This design was run with a modified .lib file in place of the original IHP SG13G2 PDK's. Gate delays, capacitances and power were changed (see the excerpt below), so these are not the results of the original IHP SG13G2. The PDK's .lef, .gds and wire RC files are unchanged.

`src/rtl/fwd_hazard_ctrl.sv`:
```
// EX-stage forwarding select generation, load-use / HI-LO hazard detection and
// mult/div occupancy sequencing for the 5-stage MIPS pipeline.
module fwd_hazard_ctrl #(
  parameter int MULT_CYCLES = 4,
  parameter int DIV_CYCLES  = 32,
  parameter int CNT_W       = 6
) (
  input  logic       clk,
  input  logic       rst_n,
  input  logic [4:0] id_rs,
  input  logic [4:0] id_rt,
  input  logic       id_uses_rs,
  input  logic       id_uses_rt,
  input  logic       id_is_muldiv,
  input  logic       id_is_div,
  input  logic       id_reads_hilo,
  input  logic       id_ex_regwrite,
  input  logic [4:0] id_ex_rd,
  input  logic       id_ex_memread,
  input  logic       id_ex_is_link,
  input  logic       ex_mem_regwrite,
  input  logic [4:0] ex_mem_rd,
  output logic [1:0] rs_fsel,
  output logic [1:0] rt_fsel,
  output logic       pc_hold,
  output logic       if_id_hold,
  output logic       id_ex_bubble,
  output logic       muldiv_busy,
  output logic       muldiv_done
);

  localparam logic [1:0] ST_IDLE = 2'd0;
  localparam logic [1:0] ST_BUSY = 2'd1;
  localparam logic [1:0] ST_DONE = 2'd2;

  localparam logic [CNT_W-1:0] MULT_LOAD = CNT_W'(MULT_CYCLES - 1);
  localparam logic [CNT_W-1:0] DIV_LOAD  = CNT_W'(DIV_CYCLES - 1);
  localparam logic [CNT_W-1:0] CNT_ONE   = CNT_W'(1);

  localparam logic [1:0] SEL_RF   = 2'd0;
  localparam logic [1:0] SEL_EXM  = 2'd1;
  localparam logic [1:0] SEL_LINK = 2'd2;
  localparam logic [1:0] SEL_WB   = 2'd3;

  logic [1:0]       r_state;
  logic [1:0]       w_state_next;
  logic [CNT_W-1:0] r_cnt;
  logic [CNT_W-1:0] w_cnt_next;
  logic [1:0]       r_rs_fsel;
  logic [1:0]       r_rt_fsel;

  logic             w_rs_load_hit;
  logic             w_rt_load_hit;
  logic             w_load_use;
  logic             w_md_hazard;
  logic             w_stall;
  logic [9:0]       w_src;
  logic [3:0]       w_fsel_next;

  // Hazard detection: register 0 is never a real dependency.
  assign w_rs_load_hit = id_uses_rs && (id_ex_rd == id_rs);
  assign w_rt_load_hit = id_uses_rt && (id_ex_rd == id_rt);
  assign w_load_use    = id_ex_memread && (id_ex_rd != 5'd0) && (w_rs_load_hit || w_rt_load_hit);
  assign w_md_hazard   = (r_state != ST_IDLE) && (id_is_muldiv || id_reads_hilo);
  assign w_stall       = w_load_use || w_md_hazard;

  assign pc_hold      = w_stall;
  assign if_id_hold   = w_stall;
  assign id_ex_bubble = w_stall;

  // Operand 0 is rs, operand 1 is rt; the EX producer is nearer and wins over MEM.
  assign w_src = {id_rt, id_rs};

  generate
    for (genvar gi = 0; gi < 2; gi++) begin : g_fwd
      logic w_ex_hit;
      logic w_mem_hit;

      assign w_ex_hit  = id_ex_regwrite && (id_ex_rd != 5'd0) && (id_ex_rd == w_src[gi*5 +: 5]);
      assign w_mem_hit = ex_mem_regwrite && (ex_mem_rd != 5'd0) && (ex_mem_rd == w_src[gi*5 +: 5]);

      assign w_fsel_next[gi*2 +: 2] = w_stall   ? SEL_RF :
                                      w_ex_hit  ? (id_ex_is_link ? SEL_LINK : SEL_EXM) :
                                      w_mem_hit ? SEL_WB : SEL_RF;
    end
  endgenerate

  always_ff @(posedge clk or negedge rst_n) begin
    if (!rst_n) begin
      r_rs_fsel <= SEL_RF;
      r_rt_fsel <= SEL_RF;
    end else begin
      r_rs_fsel <= w_fsel_next[1:0];
      r_rt_fsel <= w_fsel_next[3:2];
    end
  end

  assign rs_fsel = r_rs_fsel;
  assign rt_fsel = r_rt_fsel;

  // Down-counter is loaded with N-1 so BUSY spans exactly N cycles before DONE.
  always_comb begin
    w_state_next = r_state;
    w_cnt_next   = r_cnt;
    case (r_state)
      ST_IDLE: begin
        if (id_is_muldiv && !w_stall) begin
          w_state_next = ST_BUSY;
          w_cnt_next   = id_is_div ? DIV_LOAD : MULT_LOAD;
        end
      end
      ST_BUSY: begin
        if (r_cnt == '0) begin
          w_state_next = ST_DONE;
        end else begin
          w_cnt_next = r_cnt - CNT_ONE;
        end
      end
      ST_DONE: begin
        w_state_next = ST_IDLE;
      end
      default: begin
        w_state_next = ST_IDLE;
        w_cnt_next   = '0;
      end
    endcase
  end

  always_ff @(posedge clk or negedge rst_n) begin
    if (!rst_n) begin
      r_state <= ST_IDLE;
      r_cnt   <= '0;
    end else begin
      r_state <= w_state_next;
      r_cnt   <= w_cnt_next;
    end
  end

  assign muldiv_busy = (r_state != ST_IDLE);
  assign muldiv_done = (r_state == ST_DONE);

endmodule

```
`config.mk`:
```
export PLATFORM = ihp-sg13g2
export DESIGN_NAME = fwd_hazard_ctrl
export DESIGN_NICKNAME = d
export VERILOG_FILES = /design/src/rtl/fwd_hazard_ctrl.sv
export SDC_FILE = /design/constraint.sdc
export NUM_CORES = 1
export LEC_CHECK = 0
export BUFFER_PORTS_ARGS = -buffer_cell sg13g2_buf_2
export CAP_MARGIN = 30
export CORE_ASPECT_RATIO = 1.5
export CORE_MARGIN = 35
export CORE_UTILIZATION = 30
export DETAILED_ROUTE_END_ITERATION = 6
export LIB_FILES = /design/modified/sg13g2_stdcell_typ_1p20V_25C.lib
export PLACE_DENSITY = 0.63
export SETUP_SLACK_MARGIN = 0.05
export SLEW_MARGIN = 20
export SYNTH_ARGS = -nofsm -noshare
export SYNTH_HDL_FRONTEND = slang
export SYNTH_SLANG_ARGS = --single-unit
```
`constraint.sdc`:
```
create_clock -name clk -period 1.9 [get_ports clk]
set_input_delay 0 -clock clk [delete_from_list [all_inputs] [get_ports clk]]
set_output_delay 0 -clock clk [all_outputs]
set_load 0.01 [all_outputs]
```
`ihp-sg13g2_excerpts/config.mk`:
```
# From ihp-sg13g2/config.mk (excerpt)
# A value set with ?= is a default, which the design's own settings replace.
export DONT_USE_CELLS += \
sg13g2_lgcp_1 \
sg13g2_sighold \
sg13g2_slgcp_1 \
sg13g2_dfrbp_2
export IO_PLACER_V ?= Metal2
export IO_PLACER_H ?= Metal3
export CORE_MARGIN ?= 17.5
export PLACE_DENSITY ?= 0.65
export MIN_ROUTING_LAYER    ?= Metal2
export MAX_ROUTING_LAYER    ?= Metal5
```
`ihp-sg13g2_excerpts/tech.lef`:
```
# From ihp-sg13g2/lef/sg13g2_tech.lef (excerpt)
LAYER Metal2
  TYPE ROUTING ;
  DIRECTION VERTICAL ;
  PITCH 0.48 ;
  WIDTH 0.20 ;
END Metal2
LAYER Metal3
  TYPE ROUTING ;
  DIRECTION HORIZONTAL ;
  PITCH 0.42 ;
  WIDTH 0.20 ;
END Metal3
LAYER Metal4
  TYPE ROUTING ;
  DIRECTION VERTICAL ;
  PITCH 0.48 ;
  WIDTH 0.20 ;
END Metal4
LAYER Metal5
  TYPE ROUTING ;
  DIRECTION HORIZONTAL ;
  PITCH 0.42 ;
  WIDTH 0.20 ;
END Metal5
# From ihp-sg13g2/lef/sg13g2_stdcell.lef (excerpt)
SITE CoreSite
  CLASS CORE ;
  SIZE 0.48 BY 3.78 ;
END CoreSite
```
`ihp-sg13g2_excerpts/setRC.tcl`:
```
# From ihp-sg13g2/setRC.tcl (excerpt)
# kohm/um and pF/um, for estimates until the routed wires are extracted.
set_layer_rc -layer Metal2 -resistance 2.53519E-03 -capacitance 1.69121E-04
set_layer_rc -layer Metal3 -resistance 1.54329E-03 -capacitance 1.82832E-04
set_layer_rc -layer Metal4 -resistance 6.31424E-04 -capacitance 1.66454E-04
set_layer_rc -layer Metal5 -resistance 6.84051E-04 -capacitance 8.57431E-05
set_wire_rc -signal -resistance 2.07259E-03 -capacitance 1.73072E-04
set_wire_rc -clock -resistance 2.48603E-03 -capacitance 1.44812E-04
```
`ihp-sg13g2_excerpts/modified/cells.lib`:
```
/* modified .lib (not the original values) */
/* Excerpt of the modified library that the flow read. It holds, for a selection of cell families,
   the type with the most total area after synthesis of run 1. Some cells of the worst setup path
   after synthesis of run 1 are included. Delay tables are given for some arcs of that path, cut to
   the rows and columns near its slews and loads. Of an arc's conditions, only those that set its
   delay on the path are kept. Further tables are examples, with their first few index points only.
   Everything else is left out. */
/* /design/modified/sg13g2_stdcell_typ_1p20V_25C.lib (modified) */
library (sg13g2_stdcell_typ_1p20V_25C) {
  delay_model : table_lookup;
  capacitive_load_unit (1,pf);
  leakage_power_unit : "1pW";
  time_unit : "1ns";
  voltage_unit : "1V";
  input_threshold_pct_fall : 50;
  input_threshold_pct_rise : 50;
  nom_voltage : 1.2;
  output_threshold_pct_fall : 50;
  output_threshold_pct_rise : 50;
  slew_lower_threshold_pct_fall : 20;
  slew_lower_threshold_pct_rise : 20;
  slew_upper_threshold_pct_fall : 80;
  slew_upper_threshold_pct_rise : 80;
  power_lut_template (POWER_7x7ds1) {
    variable_1 : input_transition_time;
    variable_2 : total_output_net_capacitance;
  }
  lu_table_template (TIMING_DELAY_7x7ds1) {
    variable_1 : input_net_transition;
    variable_2 : total_output_net_capacitance;
  }
  power_lut_template (passive_POWER_7x1ds1) {
    variable_1 : input_transition_time;
  }
  cell (sg13g2_a21oi_1) {
    area : 9.072;
    cell_leakage_power : 211.782;
    pin (Y) {
      direction : "output";
      function : "!((A1*A2)+B1)";
      timing () {
        related_pin : "B1";
        timing_sense : negative_unate;
        timing_type : combinational;
        when : "(A1 * !A2)";
        cell_rise (TIMING_DELAY_7x7ds1) {
          index_1 ("0.0966, 0.174, 0.3294");
          index_2 ("0.001, 0.0234");
          values ( \
            "0.0650415, 0.193938", \
            "0.0801371, 0.224518", \
            "0.100501, 0.279128" \
          );
        }
      }
    }
    pin (A1) {
      direction : "input";
      capacitance : 0.00262211;
      rise_capacitance : 0.00259775;
      fall_capacitance : 0.00264647;
    }
    pin (A2) {
      direction : "input";
      capacitance : 0.00265306;
      rise_capacitance : 0.00269336;
      fall_capacitance : 0.00261275;
    }
    pin (B1) {
      direction : "input";
      capacitance : 0.00250411;
      rise_capacitance : 0.00256546;
      fall_capacitance : 0.00244278;
    }
  }
  cell (sg13g2_and3_1) {
    area : 12.7008;
    cell_leakage_power : 168.661;
    pin (X) {
      direction : "output";
      function : "(A*B*C)";
      timing () {
        related_pin : "A";
        timing_sense : positive_unate;
        timing_type : combinational;
        cell_rise (TIMING_DELAY_7x7ds1) {
          index_1 ("0.0186, 0.0966");
          index_2 ("0.001, 0.0234, 0.039");
          values ( \
            "0.0800114, 0.147302, 0.186429", \
            "0.108313, 0.176058, 0.215441" \
          );
        }
      }
    }
    pin (A) {
      direction : "input";
      capacitance : 0.00218072;
      rise_capacitance : 0.0021746;
      fall_capacitance : 0.00218683;
    }
    pin (B) {
      direction : "input";
      capacitance : 0.00216239;
      rise_capacitance : 0.00219862;
      fall_capacitance : 0.00212617;
    }
    pin (C) {
      direction : "input";
      capacitance : 0.00216933;
      rise_capacitance : 0.00221588;
      fall_capacitance : 0.00212278;
    }
  }
  cell (sg13g2_buf_1) {
    area : 7.2576;
    cell_leakage_power : 126.865;
    pin (X) {
      direction : "output";
      function : "A";
      timing () {
        related_pin : "A";
        timing_sense : positive_unate;
        timing_type : combinational;
        cell_rise (TIMING_DELAY_7x7ds1) {
          index_1 ("0.0186, 0.0966, 0.174");
          index_2 ("0.001, 0.0234, 0.039");
          values ( \
            "0.0477129, 0.110702, 0.152535", \
            "0.0796553, 0.143259, 0.18516", \
            "0.0996365, 0.163948, 0.205769" \
          );
        }
      }
    }
    pin (A) {
      direction : "input";
      capacitance : 0.00217285;
      rise_capacitance : 0.00220102;
      fall_capacitance : 0.00214469;
    }
  }
  cell (sg13g2_dfrbpq_1) {
    area : 48.9888;
    cell_leakage_power : 775.984;
    pin (Q) {
      direction : "output";
      function : "IQ";
      timing () {
        related_pin : "CLK";
        timing_sense : non_unate;
        timing_type : rising_edge;
        cell_rise (TIMING_DELAY_7x7ds1) {
          index_1 ("0.0186, 0.0966, 0.174");
          index_2 ("0.001, 0.0234");
          values ( \
            "0.200079, 0.283592", \
            "0.24817, 0.332419", \
            "0.281027, 0.36512" \
          );
        }
      }
    }
    pin (CLK) {
      direction : "input";
      capacitance : 0.00265889;
      rise_capacitance : 0.00285058;
      fall_capacitance : 0.00243526;
      internal_power () {
        rise_power (passive_POWER_7x1ds1) {
          index_1 ("0.0186, 0.0966");
          values ( \
            "0.0144713, 0.0139653" \
          );
        }
      }
    }
    pin (D) {
      direction : "input";
      capacitance : 0.00136284;
      rise_capacitance : 0.00135315;
      fall_capacitance : 0.00137253;
    }
    pin (RESET_B) {
      direction : "input";
      capacitance : 0.00488319;
      rise_capacitance : 0.00489273;
      fall_capacitance : 0.00487524;
    }
    ff (IQ,IQN) {
      clear : "RESET_B'";
      clocked_on : "CLK";
      next_state : "D";
    }
  }
  cell (sg13g2_inv_1) {
    area : 5.4432;
    cell_leakage_power : 74.3438;
    pin (Y) {
      direction : "output";
      function : "!(A)";
      timing () {
        related_pin : "A";
        timing_sense : negative_unate;
        timing_type : combinational;
        cell_rise (TIMING_DELAY_7x7ds1) {
          index_1 ("0.0186, 0.0966");
          index_2 ("0.001, 0.0234, 0.039");
          values ( \
            "0.0283793, 0.117158, 0.176829", \
            "0.0549701, 0.175783, 0.237832" \
          );
        }
      }
    }
    pin (A) {
      direction : "input";
      capacitance : 0.00197854;
      rise_capacitance : 0.00201425;
      fall_capacitance : 0.00194284;
    }
  }
  cell (sg13g2_nand2b_1) {
    area : 9.072;
    cell_leakage_power : 127.332;
    pin (Y) {
      direction : "output";
      function : "!(!A_N*B)";
      timing () {
        related_pin : "A_N";
        timing_sense : positive_unate;
        timing_type : combinational;
        cell_rise (TIMING_DELAY_7x7ds1) {
          index_1 ("0.0186, 0.0966");
          index_2 ("0.001, 0.0234");
          values ( \
            "0.0536526, 0.12109", \
            "0.0880043, 0.15603" \
          );
        }
      }
    }
    pin (A_N) {
      direction : "input";
      capacitance : 0.00221976;
      rise_capacitance : 0.00224938;
      fall_capacitance : 0.00219014;
    }
    pin (B) {
      direction : "input";
      capacitance : 0.00299512;
      rise_capacitance : 0.00311227;
      fall_capacitance : 0.00287797;
    }
  }
  cell (sg13g2_nor2b_1) {
    area : 9.072;
    cell_leakage_power : 148.494;
    pin (Y) {
      direction : "output";
      function : "!(A+!B_N)";
      timing () {
        related_pin : "A";
        timing_sense : negative_unate;
        timing_type : combinational;
        cell_rise (TIMING_DELAY_7x7ds1) {
          index_1 ("0.0186, 0.0966, 0.174");
          index_2 ("0.001, 0.0234");
          values ( \
            "0.0293173, 0.139513", \
            "0.0483509, 0.168789", \
            "0.0586115, 0.196546" \
          );
        }
      }
    }
    pin (A) {
      direction : "input";
      capacitance : 0.00242649;
      rise_capacitance : 0.00248783;
      fall_capacitance : 0.00236515;
    }
    pin (B_N) {
      direction : "input";
      capacitance : 0.00188072;
      rise_capacitance : 0.00190579;
      fall_capacitance : 0.00185566;
    }
  }
  cell (sg13g2_o21ai_1) {
    area : 9.072;
    cell_leakage_power : 211.489;
    pin (Y) {
      direction : "output";
      function : "!((A1+A2)*B1)";
      timing () {
        related_pin : "A2";
        timing_sense : negative_unate;
        timing_type : combinational;
        cell_rise (TIMING_DELAY_7x7ds1) {
          index_1 ("0.0186, 0.0966, 0.174");
          index_2 ("0.001, 0.0234");
          values ( \
            "0.0859712, 0.318055", \
            "0.129209, 0.370428", \
            "0.159557, 0.421589" \
          );
        }
        cell_fall (TIMING_DELAY_7x7ds1) {
          index_1 ("0.174, 0.3294, 0.6408");
          index_2 ("0.001, 0.0234, 0.039");
          values ( \
            "0.110649, 0.290548, 0.390652", \
            "0.132744, 0.358987, 0.471144", \
            "0.15568, 0.462214, 0.599898" \
          );
        }
      }
      internal_power () {
        related_pin : "B1";
        rise_power (POWER_7x7ds1) {
          index_1 ("0.0186, 0.0966, 0.174");
          index_2 ("0.001, 0.0234");
          values ( \
            "0.00264099, 0.00344187", \
            "0.00240182, 0.0030738", \
            "0.00263305, 0.00284822" \
          );
        }
      }
    }
    pin (A1) {
      direction : "input";
      capacitance : 0.0034727;
      rise_capacitance : 0.00356811;
      fall_capacitance : 0.00337729;
    }
    pin (A2) {
      direction : "input";
      capacitance : 0.00344082;
      rise_capacitance : 0.00363337;
      fall_capacitance : 0.00324827;
    }
    pin (B1) {
      direction : "input";
      capacitance : 0.00330592;
      rise_capacitance : 0.00339861;
      fall_capacitance : 0.00321323;
    }
  }
  cell (sg13g2_or3_1) {
    area : 12.7008;
    cell_leakage_power : 110.95;
    pin (X) {
      direction : "output";
      function : "(A+B+C)";
    }
    pin (A) {
      direction : "input";
      capacitance : 0.00210133;
      rise_capacitance : 0.0021099;
      fall_capacitance : 0.00209276;
    }
    pin (B) {
      direction : "input";
      capacitance : 0.00204738;
      rise_capacitance : 0.00207715;
      fall_capacitance : 0.00201761;
    }
    pin (C) {
      direction : "input";
      capacitance : 0.00194649;
      rise_capacitance : 0.00202451;
      fall_capacitance : 0.00186849;
    }
  }
  cell (sg13g2_or4_1) {
    area : 14.5152;
    pin (X) {
      direction : "output";
      function : "(A+B+C+D)";
      timing () {
        related_pin : "A";
        timing_sense : positive_unate;
        timing_type : combinational;
        cell_fall (TIMING_DELAY_7x7ds1) {
          index_1 ("0.0186, 0.0966, 0.174");
          index_2 ("0.001, 0.0234, 0.039");
          values ( \
            "0.162103, 0.237764, 0.273489", \
            "0.184884, 0.260527, 0.296877", \
            "0.201317, 0.277505, 0.313549" \
          );
        }
      }
    }
    pin (A) {
      direction : "input";
      capacitance : 0.00209616;
      rise_capacitance : 0.00210683;
      fall_capacitance : 0.00208549;
    }
    pin (B) {
      direction : "input";
      capacitance : 0.00202269;
      rise_capacitance : 0.00205112;
      fall_capacitance : 0.00199427;
    }
    pin (C) {
      direction : "input";
      capacitance : 0.00199616;
      rise_capacitance : 0.00203745;
      fall_capacitance : 0.00195487;
    }
    pin (D) {
      direction : "input";
      capacitance : 0.00192965;
      rise_capacitance : 0.00201412;
      fall_capacitance : 0.00184519;
    }
  }
  cell (sg13g2_xor2_1) {
    area : 14.5152;
    cell_leakage_power : 253.199;
    pin (X) {
      direction : "output";
      function : "(A^B)";
      timing () {
        related_pin : "A";
        timing_sense : non_unate;
        timing_type : combinational;
        cell_rise (TIMING_DELAY_7x7ds1) {
          index_1 ("0.0186, 0.0966, 0.174");
          index_2 ("0.001, 0.0234, 0.039");
          values ( \
            "0.0734077, 0.238334, 0.351291", \
            "0.109175, 0.279709, 0.393034", \
            "0.131062, 0.314538, 0.428811" \
          );
        }
      }
      internal_power () {
        related_pin : "B";
        rise_power (POWER_7x7ds1) {
          index_1 ("0.0186, 0.0966, 0.174");
          index_2 ("0.001, 0.0234, 0.039");
          values ( \
            "0.00786684, 0.00740331, 0.00716366", \
            "0.00709535, 0.0070339, 0.00687906", \
            "0.00692304, 0.00694649, 0.00683286" \
          );
        }
      }
    }
    pin (A) {
      direction : "input";
      capacitance : 0.00476857;
      rise_capacitance : 0.00482533;
      fall_capacitance : 0.00471181;
    }
    pin (B) {
      direction : "input";
      capacitance : 0.00426256;
      rise_capacitance : 0.00432992;
      fall_capacitance : 0.00419519;
    }
  }
}
```
The following results are with the modified .lib, not the original.
== Cells and area after synthesis of run 1, for the excerpt's cell types ==
Cells by type
  dfrbpq_1: count 12, area 587.9 µm²
  xor2_1: count 14, area 203.2 µm²
  o21ai_1: count 17, area 154.2 µm²
  a21oi_1: count 8, area 72.6 µm²
  nor2b_1: count 7, area 63.5 µm²
  or3_1: count 5, area 63.5 µm²
  nand2b_1: count 6, area 54.4 µm²
  buf_1: count 6, area 43.5 µm²
  inv_1: count 6, area 32.7 µm²
  or4_1: count 2, area 29.0 µm²
  and3_1: count 2, area 25.4 µm²
  types not in the excerpt (12): count 43, area 437.1 µm²
  all cells: count 128, area 1767.1 µm²

== Worst setup path after synthesis of run 1, arc by arc ==
No wires, ideal clock.
Launch
  path type: input-to-reg
  input arrival: 0.0000 ns
Arc by arc
  or4_1: pins A -> X, transitions fall -> fall, input transition 0.0000 ns, load 0.0065 pF, arc delay 0.1752 ns
  o21ai_1: pins A2 -> Y, transitions fall -> rise, input transition 0.0463 ns, load 0.0208 pF, arc delay 0.3094 ns
  o21ai_1: pins A2 -> Y, transitions rise -> fall, input transition 0.3492 ns, load 0.0241 pF, arc delay 0.3704 ns
  a21oi_1: pins B1 -> Y, transitions fall -> rise, input transition 0.2748 ns, load 0.0014 pF, arc delay 0.0960 ns
End of the path
  arrival time: 0.9510 ns
  required time: 1.7299 ns
  path slack: 0.7789 ns

The following results are with the modified .lib, not the original.
==> results.ini, run 1 <==
[run_status]
status=finished, final reports clean

[cts]
clk_latency_ns=0.16
clockRootBuffer=buf_4
post-cts-setup-buffer-count=0
cts_resized=0
cts_buffers=3
clock-sinks=12
htreeDepth=1
cts_tree=done
cts_hold_buf=0
clk_path_buf_depth=2
clk_pin_slew_worst_paths_ns=0.04

[global_route]
grt_first_pass_wirelength_um=7340
grtUsageTotal_pct=3.10
grt_pass1_vias=1031
overflow=0
antenna_found_initial=0
grt_max_degree=9

[timing]
slew_viol_final=0
fin_skew_ns=0.00854
finalCritPeriodShare_pct=70.3
drv_fanout=0
grt_setup_unrepaired=false
setup_tns_ns=0
setup_violations=0
tightest_slew_ns=0.469
fmax_mhz=749
holdWs_ns=0.0598
fin_crit_ns=1.34
relSlewSlack_pct=81.3
finalHoldViolCount=0

[detailed_routing]
route.metal4.wl_um=94
antenna_left=0
avgViaCountPerCell=6.10
first_pass_iters=4
wire_per_inst_um=29.3
metal2_length_um=2470
wl_um=4930
drt_iter0_drc=59
metal3WireLength_um=2360
via_count=1024
drc_errors=0

[finish]
final_cells=168
mostFrequentLayoutCells=buf_2 (39), o21ai_1 (17), xor2_1 (14), dfrbpq_1 (12), a21oi_1 (8)
multi_input_area_um2=1100
diodes=0
register_area_um2=588
area_growth_pct=21.7
nets=201
drive_above_1_share_pct=26.2
fillers=400
final_common_cell=buf_2

[placement]
port_buffers=39
gp_congestion=0.583
place_hpwl_um=4390
place_inst=165

[synthesis]
synthesis.area_um2=1770
synth_simple_gate_area_share_pct=30.7
syn_inst=128
synth_compound_area_share_pct=15.3
ys_ff_latch=12
synth-xor-area-share_pct=16.4
avgSynthCellArea_um2=13.8
yosysUniqueCellTypes=23
synth_warnings=1
synth_fp_nets=159
ys_seq_area_share_pct=33.3
synth_comb_area_leader=simple AND/OR/NAND/NOR gates
synth.area.mux_share_pct=0

[worst_setup_path]
critPathKind=register to register
crit_required_ns=1.91
critPathMaxFanout=7
worstReg2RegEnd=r_cnt[1]
r2r_cells=5
worst_ep_arrival_time_ns=1.34
r2r_start=r_cnt[0]
endpoint=r_cnt[1]
ff2ff_setup_slack_ns=0.56
crit_path_start=r_cnt[0]
crit_path_end_kind=register
critPathLaunchType=register

[hold_path]
hp-class=primary input to register

[power]
p_per_area_nw_per_um2=510
ir_drop_mv=1.39
p_leak_nw=209

[floorplanning]
rows=24
start_util_pct=31.2
tapCellCount=0
ios=40
die_h_um=164
die_x_um=133
dieArea_um2=21800
coreArea_um2=5660

[run]
maxCapViolations=0

[metrics by stage]
step	power (mW)	worst slack [ns]	util, %	instance area [um^2]
CTS	1.10	0.558	38.0	2150
global placement	0.994	0.616	37.2	2110
finish	1.10	0.565	38.0	2150
global route	1.16	0.433	38.0	2150
floorplan	0.882	0.779	-	1770
detailed placement	1.00	0.540	37.2	2110
[area by class of cell]
type | instances | share of cell area [%]
Clock buffer | 3 | 2.03
Inverter | 6 | 1.52
Multi-Input combinational cell | 104 | 51.3
Sequential cell | 12 | 27.3
Timing Repair Buffer | 43 | 17.8
[routing by layer]
metal / vias up / share of wire [%] / track usage, %
Metal1: 535 / - / -
Metal5: - / 0 / 0
Metal3: 24 / 48 / 5.16
Metal4: 0 / 1.9 / 0
Metal2: 465 / 50 / 7.48
[sequential cells by signal (all words and copies together) (netlist names)]
register,cells
rt_fsel,2
r_cnt,6
rs_fsel,2
r_state,2
[cell families (layout without fill, tap and decap cells)]
| kind of cell | Yosys count | count (layout) |
|---|---|---|
| buf+inv | 12 | 52 |
| compound gates | 29 | 29 |
| flops | 12 | 12 |
| xor+xnor | 20 | 20 |
| simple gates | 55 | 55 |
[where the power goes]
group          switching, mW  total, mW  internal (mW)
Sequential            0.0415      0.610          0.568
Combinational          0.194      0.389          0.195
Clock                 0.0488     0.0966         0.0476
[critical path: stages (launching register included)]
cell and delay (ns):
dfrbpq_1 0.28, nor4_1 0.41, a21oi_1 0.17, a22oi_1 0.11, o21ai_1 0.10, nand2b_1 0.09
[synthesized netlist by cell type, drive strengths merged]
| library cell | number | area share, % |
|---|---|---|
| dfrbpq | 12 | 33 |
| nand2 | 6 | 2.5 |
| and2 | 1 | 0.51 |
| nor2 | 6 | 2.5 |
| inv | 6 | 1.8 |
| a21oi | 8 | 4.1 |
| nand2b | 6 | 3.1 |
| o21ai | 17 | 8.7 |
| a22oi | 4 | 2.5 |
| xor2 | 14 | 11 |
| or2 | 2 | 1.0 |
| and3 | 2 | 1.4 |
| or4 | 4 | 3.5 |
| or3 | 5 | 3.6 |
| buf | 6 | 2.5 |
| nand4 | 1 | 0.62 |
| nor4 | 3 | 1.8 |
| xnor2 | 6 | 4.9 |
| nor3 | 6 | 3.1 |
| nand3 | 4 | 2.1 |
| nor2b | 7 | 3.6 |
| nand3b | 2 | 1.4 |
[worst min path at each step]
stage | cells after the start | endpoint | start
floorplan | 0 | r_cnt[0] | rst_n
global placement | 3 | rs_fsel[0] | id_ex_is_link
detailed placement | 3 | rt_fsel[0] | id_ex_is_link
CTS | 3 | rt_fsel[0] | id_ex_is_link
global route | 1 | r_cnt[1] | rst_n
finish | 3 | rs_fsel[0] | id_ex_is_link
(Power assumes the default switching activity.)
==> run 2: changes to the inputs <==
Settings changed: ABC_AREA from default to 1, PLACE_DENSITY 0.63 to 0.64.
Clock period 1.9 ns to 1.2 ns, I/O delays scaled along.
The following results are with the modified .lib, not the original.
==> results.ini, run 2 <==
[run_status]
status=finished, final reports clean

[global_route]
overflow=0  ; unchanged
grtUsageTotal_pct=2.83  ; -0.27 points
antenna_found_initial=0  ; unchanged
grt_max_degree=9  ; unchanged
grt_pass1_vias=1036  ; +0.48%
grt_first_pass_wirelength_um=6620  ; -9.8%

[worst_setup_path]
crit_path_end_kind=register
endpoint=r_cnt[4]
critPathLaunchType=register
critPathKind=register to register
crit_required_ns=1.21  ; -0.70 ns
r2r_cells=8  ; +3
r2r_start=r_cnt[0]
ff2ff_setup_slack_ns=0.13  ; -0.43 ns
worstReg2RegEnd=r_cnt[4]
crit_path_start=r_cnt[0]
worst_ep_arrival_time_ns=1.08  ; -0.26 ns
critPathMaxFanout=5  ; -2

[synthesis]
synth.most_common_cell=nor2_1
synth_warnings=1  ; unchanged
synth.area.top_cells=dfrbpq_1 (32%), xnor2_1 (9.6%), nor2b_1 (9.0%), nor2_1 (8.0%), nor3_1 (7.0%)
synth_compound_area_share_pct=6.47  ; -8.8 points
syn_inst=145  ; +13%
avgSynthCellArea_um2=12.6  ; -9.1%
synth_comb_area_leader=simple AND/OR/NAND/NOR gates
synth_fp_nets=176  ; +11%
ys_ff_latch=12  ; unchanged
ys.flop_type=dfrbpq_1
synth.area.mux_share_pct=0  ; unchanged
ys_seq_area_share_pct=32.3  ; -0.96 points
synth_common_cells=nor2_1 (20), nor2b_1 (18), inv_1 (16)
synthesis.area_um2=1820  ; +3.0%
yosysUniqueCellTypes=23  ; unchanged
synth-xor-area-share_pct=13.6  ; -2.9 points
synth_top_area_share_pct=32.3  ; -0.96 points
yosysTopAreaCell=dfrbpq_1
synth_simple_gate_area_share_pct=40.9  ; +10 points

[power]
clkPwrFrac_pct=8.6  ; -0.2 points
p_per_area_nw_per_um2=792  ; +55%
ir_drop_mv=2.88  ; +110%
p_leak_nw=214  ; +2.4%
switching_power_uw=407  ; +43%
pwr-share-seq_pct=57.0  ; +1.3 points
power.total_mw=1.76  ; +61%
switching_share_pct=23.0  ; -2.9 points
combPwrFrac_pct=34.4  ; -1.1 points
intPower_mw=1.36  ; +67%

[timing]
drv_fanout=0  ; unchanged
grt_setup_unrepaired=false
fmax_mhz=937  ; +25%
setup_violations=0  ; unchanged
finalHoldViolCount=0  ; unchanged
slew_viol_final=0  ; unchanged
relSlewSlack_pct=92.3  ; +11 points
fin_skew_ns=0.00590  ; -0.00264 ns
fin_crit_ns=1.07  ; -0.268 ns
setup_ws_ns=0.133  ; -0.432 ns
setup_tns_ns=0  ; unchanged
tightest_slew_ns=0.194  ; -0.276 ns
finalCritPeriodShare_pct=89.0  ; +19 points

[placement]
place_hpwl_um=4060  ; -7.6%
port_buffers=39  ; unchanged
gp_congestion=0.576  ; -1.2%
place_inst=183  ; +11%
place_ws_ns=0.129  ; -0.411 ns

[cts]
clk_latency_ns=0.16  ; about the same
clockRootBuffer=buf_4
clock-sinks=12  ; unchanged
cts_buffers=3  ; unchanged
clk_pin_slew_worst_paths_ns=0.04  ; about the same
cts_tree=done
htreeDepth=1  ; unchanged
clk_path_buf_depth=2  ; unchanged

[detailed_routing]
route.metal4.wl_um=62  ; -34%
first_pass_iters=4  ; unchanged
wire_per_inst_um=24.2  ; -17%
wl_um=4550  ; -7.6%
antenna_left=0  ; unchanged
via_count=985  ; -3.8%
avgViaCountPerCell=5.24  ; -14%
metal2_length_um=2030  ; -18%
metal3WireLength_um=2460  ; +4.3%
drt_iter0_drc=27  ; -54%
highest_layer=Metal4
drc_errors=0  ; unchanged

[finish]
largest-register=r_cnt
largest_reg_flops=6  ; unchanged
nets=221  ; +10%
drive_above_1_share_pct=31.9  ; +5.7 points
mostFrequentLayoutCells=buf_2 (39), nor2_1 (20), nor2b_1 (18), inv_1 (16), nor3_1 (14)
final_common_cell=buf_2
fillers=388  ; -3.0%
multi_input_area_um2=1110  ; +0.49%
register_area_um2=591  ; +0.62%
final_cells=188  ; +12%
area_growth_pct=22.4
diodes=0  ; unchanged

[floorplanning]
die_x_um=134  ; +0.70%
tapCellCount=0  ; unchanged
ios=40  ; unchanged
dieArea_um2=22100  ; +1.6%
start_util_pct=31.7  ; +0.44 points
die_h_um=165  ; +0.85%
coreArea_um2=5750  ; +1.5%
rows=24  ; unchanged

[hold_path]
hp-class=primary input to register
worstHoldPathCells=3  ; unchanged

[run]
maxCapViolations=0  ; unchanged

run 2: changes by cell type in the layout (fill, tap and decap cells not counted), sizes merged, moves of 4 or more:
cell,delta
inv,+13
nand2,+7
nor2,+21
nor2b,+14
nor3,+9
o21ai,-17
or3,-5
or4,-4
xnor2,+6
xor2,-9
run 2: final cells by class:
cell class | count | share of cell area [%]
multi-input cells | 112 | 49.8
flip-flops and latches | 12 | 26.5
repair buffers | 42 | 16.9
inverters | 19 | 4.89
clock buffers | 3 | 1.95
run 2: power groups by stage:
stage / logic, mW / clock network [mW] / registers [mW]
after detailed placement: 0.595 / 0 / 1.00
final: 0.607 / 0.151 / 1.01
after floorplan: 0.460 / 0 / 0.985
after CTS: 0.598 / 0.154 / 0.996
after global placement: 0.597 / 0 / 1.00
after global routing: 0.677 / 0.168 / 1.01
run 2: cell families after synthesis:
group | after synthesis
AOI/OAI and AO/OA | 11
DFF | 12
and+or+nand+nor | 84
xor gates and xnor gates | 17
buffers and inverters | 21
run 2: critical path, stage by stage, from the launching register on:
cell and delay, ns:
dfrbpq_2 0.26, nor3_2 0.09, nor2b_2 0.12, nand2b_2 0.06, nor2_2 0.05, a21oi_2 0.06, buf_1 0.10, nor3_1 0.12
nor2_2 0.05
run 2: metal layers:
metal	GRT usage, %	vias to the layer above
Metal1	-	551
Metal2	5.86	423
Metal3	5.45	11
Metal4	0	0
Metal5	0	-
run 2: metrics by stage:
stage	hold WS, ns	utilization, %	instance area (um^2)
final	0.0397	38.8	2230
after global routing	0.0491	38.8	2230
after CTS	0.0358	38.4	2210
after detailed placement	0.208	37.7	2170
after global placement	0.209	37.7	2170
after floorplan	0.124	-	1820
run 2: worst min path at each step:
stage | slack (ns) | startpoint | end
after floorplan | 0.12 | rst_n | r_cnt[0]
after global placement | 0.21 | id_ex_is_link | rs_fsel[0]
after detailed placement | 0.21 | id_ex_is_link | rt_fsel[0]
after CTS | 0.04 | id_ex_is_link | rt_fsel[0]
after global routing | 0.05 | id_ex_is_link | rt_fsel[0]
final | 0.04 | id_ex_is_link | rt_fsel[0]
run 2: what timing repair did:
action                                  4_1_cts  5_1_grt
hold buffers                                  0        0
endpoints found under the setup margin        0        6
setup buffers                                 0        2
gates resized for setup                       0        2
==> run 3: changes to the inputs <==
Settings changed: CELL_PAD_IN_SITES_DETAIL_PLACEMENT from default to 1, CELL_PAD_IN_SITES_GLOBAL_PLACEMENT from default to 2, CORE_UTILIZATION 30 to 27, PLACE_DENSITY 0.64 to 0.89, RECOVER_POWER from default to 50.
The following results are with the modified .lib, not the original.
==> results.ini, run 3 (same netlist as run 2, synthesis figures left out) <==
[finish]
nets=222  ; +0.45%
drive_above_1_share_pct=29.6  ; -2.3 points
postLayoutCoreUtil_pct=35.3  ; -3.4 points
final_common_cell=buf_2
largest_reg_flops=6  ; unchanged
diodes=0  ; unchanged
mostFrequentLayoutCells=buf_2 (34), nor2_1 (20), nor2b_1 (18), inv_1 (15), nor3_1 (14)
area_growth_pct=22.4  ; unchanged
largest-register=r_cnt

[power]
p_per_area_nw_per_um2=796  ; +0.52%
combPwrFrac_pct=34.7  ; +0.3 points
ir_drop_mv=1.65  ; -43%
switching_share_pct=23.3  ; +0.26 points
intPower_mw=1.36  ; +0.17%
switching_power_uw=413  ; +1.7%
p_leak_nw=227  ; +6.1%
clkPwrFrac_pct=8.5  ; about the same
power.total_mw=1.77  ; +0.52%
pwr-share-seq_pct=56.8  ; -0.2 points

[worst_setup_path]
crit_path_end_kind=register
ff2ff_setup_slack_ns=0.14  ; about the same
r2r_start=r_cnt[0]
worst_ep_arrival_time_ns=1.08  ; about the same
critPathLaunchType=register
crit_required_ns=1.22  ; about the same
worstReg2RegEnd=r_cnt[4]
critPathKind=register to register
critPathMaxFanout=6  ; +1
r2r_cells=9  ; +1

[cts]
cts_buffers=3  ; unchanged
htreeDepth=1  ; unchanged
clock-sinks=12  ; unchanged
cts_tree=done
clk_latency_ns=0.16  ; about the same
cts_hold_buf=0  ; unchanged
clk_path_buf_depth=2  ; unchanged
clk_pin_slew_worst_paths_ns=0.04  ; about the same
clockRootBuffer=buf_4

[floorplanning]
dieArea_um2=23400  ; +5.8%
coreArea_um2=6310  ; +9.7%
start_util_pct=28.9  ; -2.8 points
tapCellCount=0  ; unchanged
die_h_um=171  ; +3.1%
die_x_um=137  ; +2.6%
rows=25  ; +4.2%
ios=40  ; unchanged

[placement]
place_hpwl_um=4220  ; +3.9%
gp_congestion=0.523  ; -9.1%
port_buffers=39  ; unchanged

[hold_path]
worstHoldPathCells=3  ; unchanged
min_from=id_ex_is_link
hold_end=rt_fsel[0]
hp-class=primary input to register

[global_route]
antenna_found_initial=0  ; unchanged
grt_pass1_vias=1090  ; +5.2%
grtUsageTotal_pct=2.69  ; -0.14 points
grt_max_degree=9  ; unchanged
overflow=0  ; unchanged
grt_first_pass_wirelength_um=6900  ; +4.4%

[timing]
fin_skew_ns=0.00500  ; -0.000900 ns
fmax_mhz=942  ; +0.56%
drv_fanout=0  ; unchanged
finalCritPeriodShare_pct=88.5  ; -0.50 points
finalHoldViolCount=0  ; unchanged
slew_viol_final=0  ; unchanged
grt_setup_unrepaired=false
tightest_slew_ns=0.203  ; +0.00978 ns
setup_violations=0  ; unchanged
fin_crit_ns=1.06  ; -0.00598 ns
setup_tns_ns=0  ; unchanged
relSlewSlack_pct=91.9  ; -0.39 points

[detailed_routing]
wire_per_inst_um=24.8  ; +2.4%
drt_iter0_drc=31  ; +15%
first_pass_iters=4  ; unchanged
antenna_left=0  ; unchanged
via_count=986  ; +0.10%
avgViaCountPerCell=5.22  ; -0.43%
drc_errors=0  ; unchanged
wl_um=4690  ; +2.9%

[run_status]
status=finished, final reports clean

[run]
maxCapViolations=0  ; unchanged

-- run 3: cell types whose count changed in the layout (fill, tap and decap cells not counted), sizes merged --
cell | previous run | this run
buf | 45 | 46
-- run 3: worst max-delay path, stage by stage, from the launching register on --
cell	delay, ns
dfrbpq_2	0.26
nor3_2	0.10
nor2b_2	0.12
nand2b_2	0.06
nor2_2	0.05
a21oi_2	0.06
inv_2	0.04
nor2b_2	0.13
nor2b_1	0.05
nor2_2	0.03
-- run 3: worst max path at each step --
stage / from / to / slack (ns) / cells after the start
5_1_grt: r_cnt[0] / r_cnt[3] / 0.08 / 9
3_3_place_gp: r_cnt[0] / r_cnt[4] / 0.15 / 9
3_5_place_dp: r_cnt[0] / r_cnt[4] / 0.11 / 9
2_1_floorplan: r_cnt[0] / r_cnt[0] / 0.23 / 9
6_report: r_cnt[0] / r_cnt[4] / 0.14 / 9
4_1_cts: r_cnt[0] / r_cnt[4] / 0.07 / 9
-- run 3: through the flow --
step                      instance area, um^2  hold slack (ns)  worst slack [ns]  std cells
after detailed placement                 2170            0.213             0.112        184
final                                    2230           0.0404             0.139        189
after floorplan                          1820            0.124             0.230        145
after global placement                   2170            0.211             0.149        184
after global routing                     2230           0.0528            0.0794        189
after CTS                                2220           0.0375            0.0722        187
-- run 3: per-layer routing --
| layer | track usage [%] | vias up | routed length (um) |
|---|---|---|---|
| Metal2 | 6.24 | 417 | 2300 |
| Metal4 | 0 | 0 | 136 |
| Metal3 | 4.69 | 18 | 2250 |
| Metal1 | - | 551 | - |
| Metal5 | 0 | - | 0 |
-- run 3: layout make-up --
cell class | count | area, um^2
sequential | 12 | 591
inverter | 19 | 111
timing repair buffer | 43 | 374
multi-input combinational | 112 | 1110
fill | 509 | 4080
clock buffer | 3 | 43.5
-- run 3: power groups by stage --
stage | Sequential (mW) | Clock, mW | Combinational [mW]
3_5_place_dp | 1.00 | 0 | 0.608
3_3_place_gp | 1.00 | 0 | 0.607
4_1_cts | 0.998 | 0.155 | 0.613
6_report | 1.01 | 0.152 | 0.615
5_1_grt | 1.02 | 0.167 | 0.684
2_1_floorplan | 0.985 | 0 | 0.460
-- run 3: timing repair --
item / CTS / global route
resized for setup: 0 / 3
setup endpoints to repair: 0 / 7
setup buffers: 0 / 2
